$ cat src/rtl/icache_refill.sv
// icache_refill: fetches one 64-byte instruction-cache line as 16 in-order
// 32-bit bus reads, with a bounded number of reads in flight, assembles the
// words into a 512-bit line and pulses line_ready for one cycle.
// All outputs come straight from flops; their next values are computed from
// the next-state/next-counter logic so bus-side timing matches a decoded FSM.
module icache_refill #(
    parameter int MAX_OUT = 16
) (
    input  logic         clk,
    input  logic         rst_n,
    input  logic         req_valid,
    input  logic [31:0]  req_addr,
    output logic         line_ready,
    output logic [511:0] line_data,
    output logic [31:0]  line_addr,
    output logic         bus_rd_valid,
    output logic [31:0]  bus_rd_addr,
    input  logic         bus_rd_ready,
    input  logic         bus_rsp_valid,
    input  logic [31:0]  bus_rsp_data
);

    typedef enum logic [1:0] {
        IDLE = 2'd0,
        FILL = 2'd1,
        DONE = 2'd2
    } state_t;

    localparam logic [4:0] WORDS     = 5'd16;
    localparam logic [4:0] MAX_OUT_C = 5'(MAX_OUT);

    state_t        state_r;
    state_t        state_s;
    logic [4:0]    issue_cnt_r;
    logic [4:0]    issue_cnt_s;
    logic [4:0]    rsp_cnt_r;
    logic [4:0]    rsp_cnt_s;
    logic [31:0]   line_addr_r;
    logic [31:0]   line_addr_s;
    logic [511:0]  line_data_r;
    logic          start_s;
    logic          issue_s;
    logic          capture_s;
    logic          rd_valid_r;
    logic          rd_valid_s;
    logic [31:0]   rd_addr_r;
    logic [31:0]   rd_addr_s;
    logic          line_ready_r;
    logic          line_ready_s;
    logic          unused_addr_bits_s;

    // Only the line-aligned part of the miss address matters.
    assign unused_addr_bits_s = ^req_addr[5:0];

    // Handshake events: new miss taken, read accepted, in-order response captured.
    // A response with nothing outstanding is unsolicited and is dropped.
    always_comb begin
        start_s   = (state_r == IDLE) && req_valid;
        issue_s   = rd_valid_r && bus_rd_ready;
        capture_s = (state_r == FILL) && bus_rsp_valid && (rsp_cnt_r < issue_cnt_r);
    end

    // Next values of the counters and line base address.
    always_comb begin
        issue_cnt_s = issue_cnt_r;
        rsp_cnt_s   = rsp_cnt_r;
        line_addr_s = line_addr_r;
        if (start_s) begin
            issue_cnt_s = 5'd0;
            rsp_cnt_s   = 5'd0;
            line_addr_s = {req_addr[31:6], 6'b000000};
        end else begin
            if (issue_s) begin
                issue_cnt_s = issue_cnt_r + 5'd1;
            end else begin
                issue_cnt_s = issue_cnt_r;
            end
            if (capture_s) begin
                rsp_cnt_s = rsp_cnt_r + 5'd1;
            end else begin
                rsp_cnt_s = rsp_cnt_r;
            end
        end
    end

    // FSM state register.
    always_ff @(posedge clk or negedge rst_n) begin
        if (!rst_n) begin
            state_r <= IDLE;
        end else begin
            state_r <= state_s;
        end
    end

    // FSM next state: the capture of word 15 completes the fill; DONE lasts one cycle.
    always_comb begin
        state_s = state_r;
        case (state_r)
            IDLE: begin
                if (start_s) begin
                    state_s = FILL;
                end else begin
                    state_s = IDLE;
                end
            end
            FILL: begin
                if (capture_s && (rsp_cnt_r == 5'd15)) begin
                    state_s = DONE;
                end else begin
                    state_s = FILL;
                end
            end
            DONE:    state_s = IDLE;
            default: state_s = IDLE;
        endcase
    end

    // FSM outputs for the coming cycle: issue while words remain and the
    // in-flight window has room; the address is zero whenever not requesting.
    always_comb begin
        rd_valid_s   = 1'b0;
        rd_addr_s    = 32'd0;
        line_ready_s = 1'b0;
        if ((state_s == FILL) && (issue_cnt_s < WORDS) &&
            ((issue_cnt_s - rsp_cnt_s) < MAX_OUT_C)) begin
            rd_valid_s = 1'b1;
            rd_addr_s  = line_addr_s + {25'd0, issue_cnt_s, 2'b00};
        end else begin
            rd_valid_s = 1'b0;
            rd_addr_s  = 32'd0;
        end
        if (state_s == DONE) begin
            line_ready_s = 1'b1;
        end else begin
            line_ready_s = 1'b0;
        end
    end

    // Counters, line base address and registered outputs.
    always_ff @(posedge clk or negedge rst_n) begin
        if (!rst_n) begin
            issue_cnt_r  <= 5'd0;
            rsp_cnt_r    <= 5'd0;
            line_addr_r  <= 32'd0;
            rd_valid_r   <= 1'b0;
            rd_addr_r    <= 32'd0;
            line_ready_r <= 1'b0;
        end else begin
            issue_cnt_r  <= issue_cnt_s;
            rsp_cnt_r    <= rsp_cnt_s;
            line_addr_r  <= line_addr_s;
            rd_valid_r   <= rd_valid_s;
            rd_addr_r    <= rd_addr_s;
            line_ready_r <= line_ready_s;
        end
    end

    // Line assembly: each captured response lands in word rsp_cnt; other
    // words keep the previous line until they are overwritten.
    always_ff @(posedge clk or negedge rst_n) begin
        if (!rst_n) begin
            line_data_r <= 512'd0;
        end else if (capture_s) begin
            line_data_r[{rsp_cnt_r[3:0], 5'd0} +: 32] <= bus_rsp_data;
        end else begin
            line_data_r <= line_data_r;
        end
    end

    assign line_ready   = line_ready_r;
    assign line_data    = line_data_r;
    assign line_addr    = line_addr_r;
    assign bus_rd_valid = rd_valid_r;
    assign bus_rd_addr  = rd_addr_r;

endmodule

$ cat config.mk
export PLATFORM = asap7
export DESIGN_NAME = icache_refill
export DESIGN_NICKNAME = d
export VERILOG_FILES = /design/src/rtl/icache_refill.sv
export SDC_FILE = /design/constraint.sdc
export NUM_CORES = 1
export LEC_CHECK = 0
export BUFFER_PORTS_ARGS = -buffer_cell BUFx2_ASAP7_75t_R
export CORE_ASPECT_RATIO = 0.6
export CORE_UTILIZATION = 45
export CORNER = BC
export DETAILED_ROUTE_END_ITERATION = 10
export HOLD_SLACK_MARGIN = 2.0
export PLACE_DENSITY = 0.69
export SETUP_SLACK_MARGIN = 20.0
export SYNTH_ARGS = -nofsm -noshare
export SYNTH_HDL_FRONTEND = slang
export SYNTH_SLANG_ARGS = --single-unit
$ cat constraint.sdc
# times in ps, capacitances in fF
create_clock -name clk -period 310 [get_ports clk]
set_input_delay 62 -clock clk [delete_from_list [all_inputs] [get_ports clk]]
set_output_delay 62 -clock clk [all_outputs]
set_load 0.5 [all_outputs]
==> impl_results.rst, run 1 <==
.. list-table::
   :header-rows: 1

   * - Metric
     - Value
   * - Outcome
     - completed
   * - Critical setup path kind
     - register to register
   * - NetSw
     - 4190 uW
   * - Via density per instance
     - 7.07
   * - Part of the Yosys area used for sequential elements
     - 56.1%
   * - Number of warnings reported in the yosys synthesis log
     - 1
   * - Number of nets in the layout
     - 4101
   * - Routed Wire Length
     - 11200 um
   * - Global-route wire length before repair
     - approximately 16000 um
   * - Number of setup violations in the final report
     - 0
   * - Part of the cycle the worst path needs
     - between 90% and 100%
   * - Vias in the first global route
     - 26000
   * - Sequential cell fraction of total power
     - about two fifths
   * - Classification of the worst-slack hold path
     - input port to register
   * - GP Congestion
     - 0.597
   * - Post-CTS clock slew at the launch and capture registers of the worst setup and hold paths
     - 17 ps
   * - Dominant synthesized flop cell
     - DFFASRHQNx1
   * - CTS buffer count
     - 28
   * - Data required time of the worst path
     - ~370 ps
   * - Yosys reg bits
     - 589
   * - Highest Clock Rate
     - 3380 MHz
   * - Antenna viol nets, final
     - 0
   * - Total global routing track utilization
     - roughly 13%
   * - CTS tree
     - done
   * - Reg2reg setup slack
     - 14 ps
   * - Combined area of the multi-input logic cells
     - approximately 140 um2
   * - Floorplan row count
     - 85
   * - Biggest area contributors in the synthesized netlist
     - DFFASRHQNx1, OA21x2, INVx1
   * - First drt pass iteration count
     - 4
   * - Via total after detailed routing
     - 30200
   * - Clock latency reported for the late side of the worst-skew pair
     - 79 ps
   * - Post-route DRC
     - 0
   * - Transition time at the pin with the least slew margin
     - 170 ps
   * - Horizontal extent of the die
     - 40.4 um
   * - Int Pwr
     - around 8000 uW
   * - Share of post-route cells with drive strength above 1
     - 35.0%
   * - Fraction of power spent switching nets
     - around 34%
   * - Std-Cell Core Area
     - 880 um2
   * - Maximum vdd drop
     - 7010 uV
   * - Depth of the CTS H-tree
     - 1
   * - Kind of end point of the critical path
     - register
   * - Setup skew after layout
     - 9.64 ps
   * - Leakage power figure
     - 0.263 uW
   * - WL M4
     - 1540 um
   * - Number of maximum-capacitance constraint violations
     - 0
   * - Type of element launching the critical path
     - register
   * - # diodes
     - 0
   * - Relative contribution of combinational cells to total power
     - 43.9%
   * - Max Slew Vio Count
     - 0
   * - Share of the synthesized area in the top cell type
     - a little under three fifths
   * - Top post-synthesis cells by count
     - INVx1, DFFASRHQNx1, OA21x2
   * - Post-synth top area cell
     - DFFASRHQNx1
   * - Library cell used as clock root buffer
     - BUFx8
   * - Total congestion overflow after global routing
     - 0
   * - FF+latch area
     - 223 um2
   * - Cell with the most instances after synthesis
     - INVx1
   * - Routed M2 length
     - 3940 um
   * - Final HPWL from detailed placement
     - 8200 um
   * - Share of flip-flops with an asynchronous set or reset
     - 100%
   * - Data arrival, critical path
     - roughly 360 ps
   * - Count of fill cells added during filler insertion
     - about 4800
   * - Vert. Die Dim
     - between 20 and 30 um
   * - Die Footprint
     - 1010 um2
   * - Maximum number of pins on one net before global-route repair
     - 73
   * - Count of endpoints failing hold in the final timing report
     - 0
   * - Synthesized area per cell
     - 0.143 um2
   * - Maximum buffer depth of the clock tree
     - 3
   * - Wire length per cell after detailed routing
     - 2.62 um
   * - Final setup TNS
     - 0 ps
   * - RSZ-0062 raised after global routing
     - yes
   * - Initial Utilization
     - 45.2%
   * - Count of routing violations after the opening detailed-route iteration
     - around 600
   * - PwrDens
     - 24600 nW/um2
   * - Min cycle time layout
     - 296 ps
   * - Sum of internal, switching and leakage power
     - 12200 uW
   * - Library cells used by synthesis
     - 47
   * - # port buffers
     - 640
   * - Netlist area before placement
     - 398 um2
   * - Number of primary I/O pins
     - 647
   * - Synth Instances
     - 2784
   * - Critical-path maximum fanout
     - 5
   * - Amount of wire on M3 after detailed routing
     - 5200 um
   * - Clock sink count
     - ~590
   * - Synthesis-to-layout area growth
     - 24.6%
   * - Relative slew slack
     - 46.8%
   * - Power share of the clock group
     - 16.4%
## logic make-up (layout without fill, tap and decap cells)
| family | Yosys count | after routing | share of synthesized area (%) |
|---|---|---|---|
| buf+inv | 806 | 1484 | 10.4 |
| simple gates | 732 | 733 | 16.6 |
| compound gates | 638 | 640 | 16.2 |
| flops | 589 | 589 | 56.1 |
| xor+xnor | 18 | 18 | 0.729 |
| other cells | 1 | 589 | 0.0110 |
## through the flow
stage	worst slack [ps]	util (%)	hold WS, ps	std cells	cell area, um2
after floorplan	20.1	-	38.1	3372	424
after global placement	0.460	54.2	39.5	4167	477
after detailed placement	0.440	54.2	39.6	4167	477
after CTS	16.9	55.8	2.05	4234	491
after global routing	9.68	56.3	4.30	4266	496
final	13.7	56.3	9.94	4266	496
## placed cells by master, fill, tap and decap left out, types with 5 or more instances in the layout
cell type	Yosys	layout
OR2x2	31	27
OR2x6	1	5
AO21x2	3	10
INVx1	617	616
AO21x1	282	276
AND4x1	13	11
AOI22x1	15	15
OR4x1	14	10
BUFx16f	0	26
OAI21x1	7	7
XNOR2x2	14	14
TIEHIx1	1	589
INVx4	2	7
BUFx4f	1	5
BUFx8	0	6
BUFx3	17	112
OA22x2	7	7
AOI21x1	12	12
BUFx2	163	650
BUFx6f	4	41
NAND2x1	282	273
OA21x2	284	284
AND5x1	9	7
OR4x2	1	5
NOR2x1	142	142
OR3x1	16	14
AND3x1	59	57
AND2x2	147	145
OA211x2	7	7
AO31x2	7	7
NAND2x2	3	12
DFFASRHQNx1	589	589
## power by group through the flow
stage | Sequential (uW) | Combinational [uW] | Clock (uW)
2_1_floorplan | 4820 | 3430 | 0
3_3_place_gp | 4910 | 5140 | 0
3_5_place_dp | 4900 | 5190 | 0
4_1_cts | 4840 | 5230 | 2020
5_1_grt | 4900 | 5610 | 2090
6_report | 4850 | 5360 | 2010
## registers in the layout (all words and copies together), names as in the netlist
register,cells
line_data,512
line_addr,32
line_ready,1
state_r,1
bus_rd_valid,1
issue_cnt_r,5
bus_rd_addr,32
rsp_cnt_r,5
## path summary, 6_finish.rpt
path	startpoint	endpoint	cells past startpoint
worst max-delay path	state_r[0]	bus_rd_addr[31]	11
worst min-delay path	req_addr[30]	line_addr[30]	3
worst max register to register	state_r[0]	bus_rd_addr[31]	11
worst min register to register	line_data[129]	line_data[129]	1
max in group asynchronous	rst_n	line_data[60]	4
min in group asynchronous	rst_n	line_data[107]	3
## per-layer routing
| layer | global-route usage, % | share of wire, % | vias up |
|---|---|---|---|
| M4 | 4.12 | 14 | 534 |
| M1 | - | - | 10400 |
| M2 | 31.1 | 35 | 16800 |
| M6 | 0 | 0 | 0 |
| M3 | 25.0 | 47 | 2468 |
| M5 | 2.64 | 4.3 | 0 |
| M7 | 0 | 0 | - |
## worst max-delay path, cell delays in order (launching register included)
cell and delay, ps:
DFFASRHQNx1 44, BUFx6f 18, NAND3x2 23, BUFx6f 19
BUFx6f 12, OR2x2 13, OA21x2 20, AND5x2 37
NAND2x2 9, OR5x1 39, OR4x1 29, AOI22x1 11
## cell type report
type	instances	area share, %
repair buffers	812	13.2
tie cells	589	5.20
inverters	621	5.51
flip-flops and latches	589	45.0
clock inverters	13	0.371
clock buffers	38	2.09
multi-input cells	1391	27.3
well taps	213	1.25
## repair_timing
item	4_1_cts	5_1_grt
hold buffers	8	0
setup endpoints to repair	119	94
gates resized for setup	6	42
endpoints found under the hold margin	44	0
gates cloned	0	6
pin swaps	0	31
setup buffers	8	26
(Power assumes the default switching activity.)
==> inputs of run 2 (changes only) <==
- PLACE_DENSITY: 0.69 -> not set
- PLACE_DENSITY_LB_ADDON: not set -> 0.25
- REMOVE_ABC_BUFFERS: not set -> 1
==> run 2 against run 1 <==
Compared with the run above:
- maximum frequency about the same
- die area unchanged
- sequential cell count unchanged
- worst setup slack better by 0.20 ps
- design area up 0.89%
- routed wire length up 4.1%
- sequential share of layout area down 0.40 points
- core utilization up 0.50 points
- clock power up 2%
- combinational power up 1%
- hold slack worse by 0.88 ps
- critical path type unchanged
- largest power group unchanged
==> impl_results.rst, run 2 (same netlist as run 1, synthesis figures left out) <==
.. list-table::
   :header-rows: 1

   * - Metric
     - Value
   * - Outcome
     - completed (unchanged)
   * - Library cell used as clock root buffer
     - BUFx8 (unchanged)
   * - Leakage power figure
     - 0.271 uW (was 0.263 uW)
   * - Post-route DRC
     - 0 (unchanged)
   * - Highest Clock Rate
     - 3380 MHz (about the same)
   * - # diodes
     - 0 (unchanged)
   * - Cell with the biggest individual delay on the critical path
     - DFFASRHQNx1 (unchanged)
   * - Most frequent cells in the layout
     - BUFx2, INVx1, DFFASRHQNx1, TIEHIx1, OA21x2 (unchanged)
   * - Setup skew after layout
     - 13.3 ps (was 9.64 ps)
   * - Std-Cell Core Area
     - 880 um2 (unchanged)
   * - Via total after detailed routing
     - 30800 (was 30200)
   * - Cell-by-cell listing of the critical path
     - BUFx6f -> NAND3x2 -> BUFx12f -> BUFx3 -> NAND2x1 -> OA211x2 -> AND3x1 -> OA211x2 -> AO21x2 -> XNOR2x2 -> AOI21x1 (was BUFx6f -> NAND3x2 -> BUFx6f -> BUFx6f -> OR2x2 -> OA21x2 -> AND5x2 -> NAND2x2 -> OR5x1 -> OR4x1 -> AOI22x1)
   * - Worst setup slack after placement
     - 0.966 ps (was 0.440 ps)
   * - # port buffers
     - 640 (unchanged)
   * - Type of element launching the critical path
     - register (unchanged)
   * - Final HPWL from detailed placement
     - 8500 um (was 8200 um)
   * - Data required time of the worst path
     - 375 ps (was 373 ps)
   * - Global-route wire length before repair
     - 16200 um (was 15800 um)
   * - Count of routing violations after the opening detailed-route iteration
     - 734 (was 615)
   * - Maximum vdd drop
     - 7730 uV (was 7010 uV)
   * - Number of maximum-capacitance constraint violations
     - 0 (unchanged)
   * - Total congestion overflow after global routing
     - 0 (unchanged)
   * - Critical-path maximum fanout
     - 7 (was 5)
   * - Worst setup path start
     - state_r[0] (unchanged)
   * - Launching point of the worst reg2reg path
     - state_r[0] (unchanged)
   * - Routed Wire Length
     - 11600 um (was 11200 um)
   * - Max Slew Vio Count
     - 0 (unchanged)
   * - Cell repeated most along the worst path
     - OA211x2 (was BUFx6f)
   * - Critical path's largest stage delay
     - 44 ps (about the same)
   * - Number of cell instances on the worst register-to-register path
     - 11 (unchanged)
   * - Share of post-route cells with drive strength above 1
     - 35.7% (was 35.0%)
   * - Final setup TNS
     - 0 ps (unchanged)
   * - Number of primary I/O pins
     - 647 (unchanged)
   * - CTS buffer count
     - 29 (was 28)
   * - Floorplan row count
     - 85 (unchanged)
   * - RSZ-0062 raised after global routing
     - yes (unchanged)
   * - GP Congestion
     - 0.595 (was 0.597)
   * - Reg2reg setup slack
     - 14 ps (about the same)
   * - CTS tree
     - done (unchanged)
   * - HP Start
     - bus_rsp_data[2] (was req_addr[30])
   * - Classification of the worst-slack hold path
     - input port to register (unchanged)
   * - Horizontal extent of the die
     - 40.4 um (unchanged)
   * - Initial Utilization
     - 45.2% (unchanged)
   * - Crit Reg-Reg Endpoint
     - bus_rd_addr[15] (was bus_rd_addr[31])
   * - Data arrival, critical path
     - 361 ps (was 360 ps)
   * - Synthesis-to-layout area growth
     - 25.7% (was 24.6%)
   * - Antenna viol nets, final
     - 0 (unchanged)
   * - Total global routing track utilization
     - 13.1% (was 12.7%)
   * - Maximum number of pins on one net before global-route repair
     - 81 (was 73)
   * - Vert. Die Dim
     - 25.0 um (unchanged)
   * - Kind of end point of the critical path
     - register (unchanged)
   * - Transition time at the pin with the least slew margin
     - 179 ps (was 170 ps)
   * - Part of the cycle the worst path needs
     - 95.5% (was 95.6%)
   * - Maximum buffer depth of the clock tree
     - 3 (unchanged)
   * - Clock latency reported for the late side of the worst-skew pair
     - 84 ps (was 79 ps)
   * - Critical setup path kind
     - register to register (unchanged)
   * - Count of endpoints failing hold in the final timing report
     - 0 (unchanged)
   * - PwrDens
     - 24600 nW/um2 (about the same)
   * - Final Instance Area
     - 500 um2 (was 496 um2)
   * - Worst hold path depth
     - 2 (was 3)
   * - Die Footprint
     - 1010 um2 (unchanged)
   * - Post-CTS clock slew at the launch and capture registers of the worst setup and hold paths
     - 18 ps (was 17 ps)
   * - Number of flip-flops in the largest register
     - 512 (unchanged)
   * - Wire length per cell after detailed routing
     - 2.70 um (was 2.62 um)
   * - Worst setup margin
     - 13.9 ps (was 13.7 ps)
   * - Clock sink count
     - 589 (unchanged)
   * - WHS Endpoint
     - line_data[258] (was line_addr[30])
   * - Vias in the first global route
     - 26000 (about the same)
   * - Most common library cell in the layout ignoring fill and taps
     - BUFx2 (unchanged)
   * - Number of nets in the layout
     - 4140 (was 4101)
   * - First drt pass iteration count
     - 4 (unchanged)
   * - Min cycle time layout
     - 296 ps (about the same)
   * - Relative slew slack
     - 43.9% (was 46.8%)
   * - Depth of the CTS H-tree
     - 1 (unchanged)
   * - Cell area after placement
     - 477 um2 (about the same)
   * - Via density per instance
     - 7.15 (was 7.07)
   * - Number of setup violations in the final report
     - 0 (unchanged)
run 2: cell count changes in the layout (fill, tap and decap cells not counted), moves of 4 or more:
cell and change:
AO21x2 -4, INVx2 +5, AO21x1 +4, INVx1 -5, BUFx3 +26, BUFx2 +8
run 2: final cells by class:
| type | instances | area (um2) |
|---|---|---|
| multi-input cells | 1390 | 135 |
| tie cells | 589 | 25.8 |
| inverters | 621 | 27.4 |
| clock buffers | 43 | 11.1 |
| flip-flops and latches | 589 | 223 |
| fillers | 4845 | 380 |
| repair buffers | 851 | 69.8 |
| clock inverters | 10 | 1.37 |
| well taps | 213 | 6.21 |
run 2: metrics by stage:
step                      hold slack [ps]  util (%)  cells  power [uW]
after floorplan                      38.0         -   3187        8110
after global placement               39.5      54.2   4170       10100
after detailed placement             39.9      54.2   4170       10100
after CTS                            3.15      56.1   4256       12200
after global routing                 4.40      56.8   4306       12700
final                                9.06      56.8   4306       12300
run 2: per-layer routing:
metal | wire [um] | track usage [%] | vias up
M1 | - | - | 10400
M2 | 4040 | 31.5 | 17100
M3 | 5280 | 25.1 | 2685
M4 | 1750 | 5.32 | 569
M5 | 527 | 2.99 | 6
M6 | 12 | 0.117 | 0
M7 | 0 | 0 | -
run 2: report_power, final:
part / leakage [uW] / internal, uW / switching (uW)
Sequential: 0.0702 / 4170 / 676
Clock: 0.0116 / 1030 / 1030
Combinational: 0.189 / 2890 / 2530
run 2: how the worst max path moves through the flow:
stage / end / slack [ps] / cells after the start
floorplan: line_data[192] / -107 / 8
global placement: bus_rd_addr[31] / 4 / 10
detailed placement: bus_rd_addr[31] / 1 / 10
CTS: bus_rd_addr[31] / 19 / 10
global route: bus_rd_addr[25] / 10 / 12
finish: bus_rd_addr[15] / 14 / 11
run 2: timing repair:
action | CTS | global route
gates resized for setup | 15 | 47
endpoints found under the setup margin | 117 | 191
hold endpoints to repair | 28 | 0
setup buffers | 16 | 42
pin swaps | 8 | 51
gates cloned | 4 | 8
hold buffers | 13 | 0
run 2: critical path: cells and delay by family, from the launching register on:
| family | cells | cell delay, ps |
|---|---|---|
| DFF | 1 | 44 |
| AOI/OAI and AO/OA | 4 | 104 |
| and+or+nand+nor | 3 | 49 |
| buffers and inverters | 3 | 50 |
| xor gates and xnor gates | 1 | 24 |
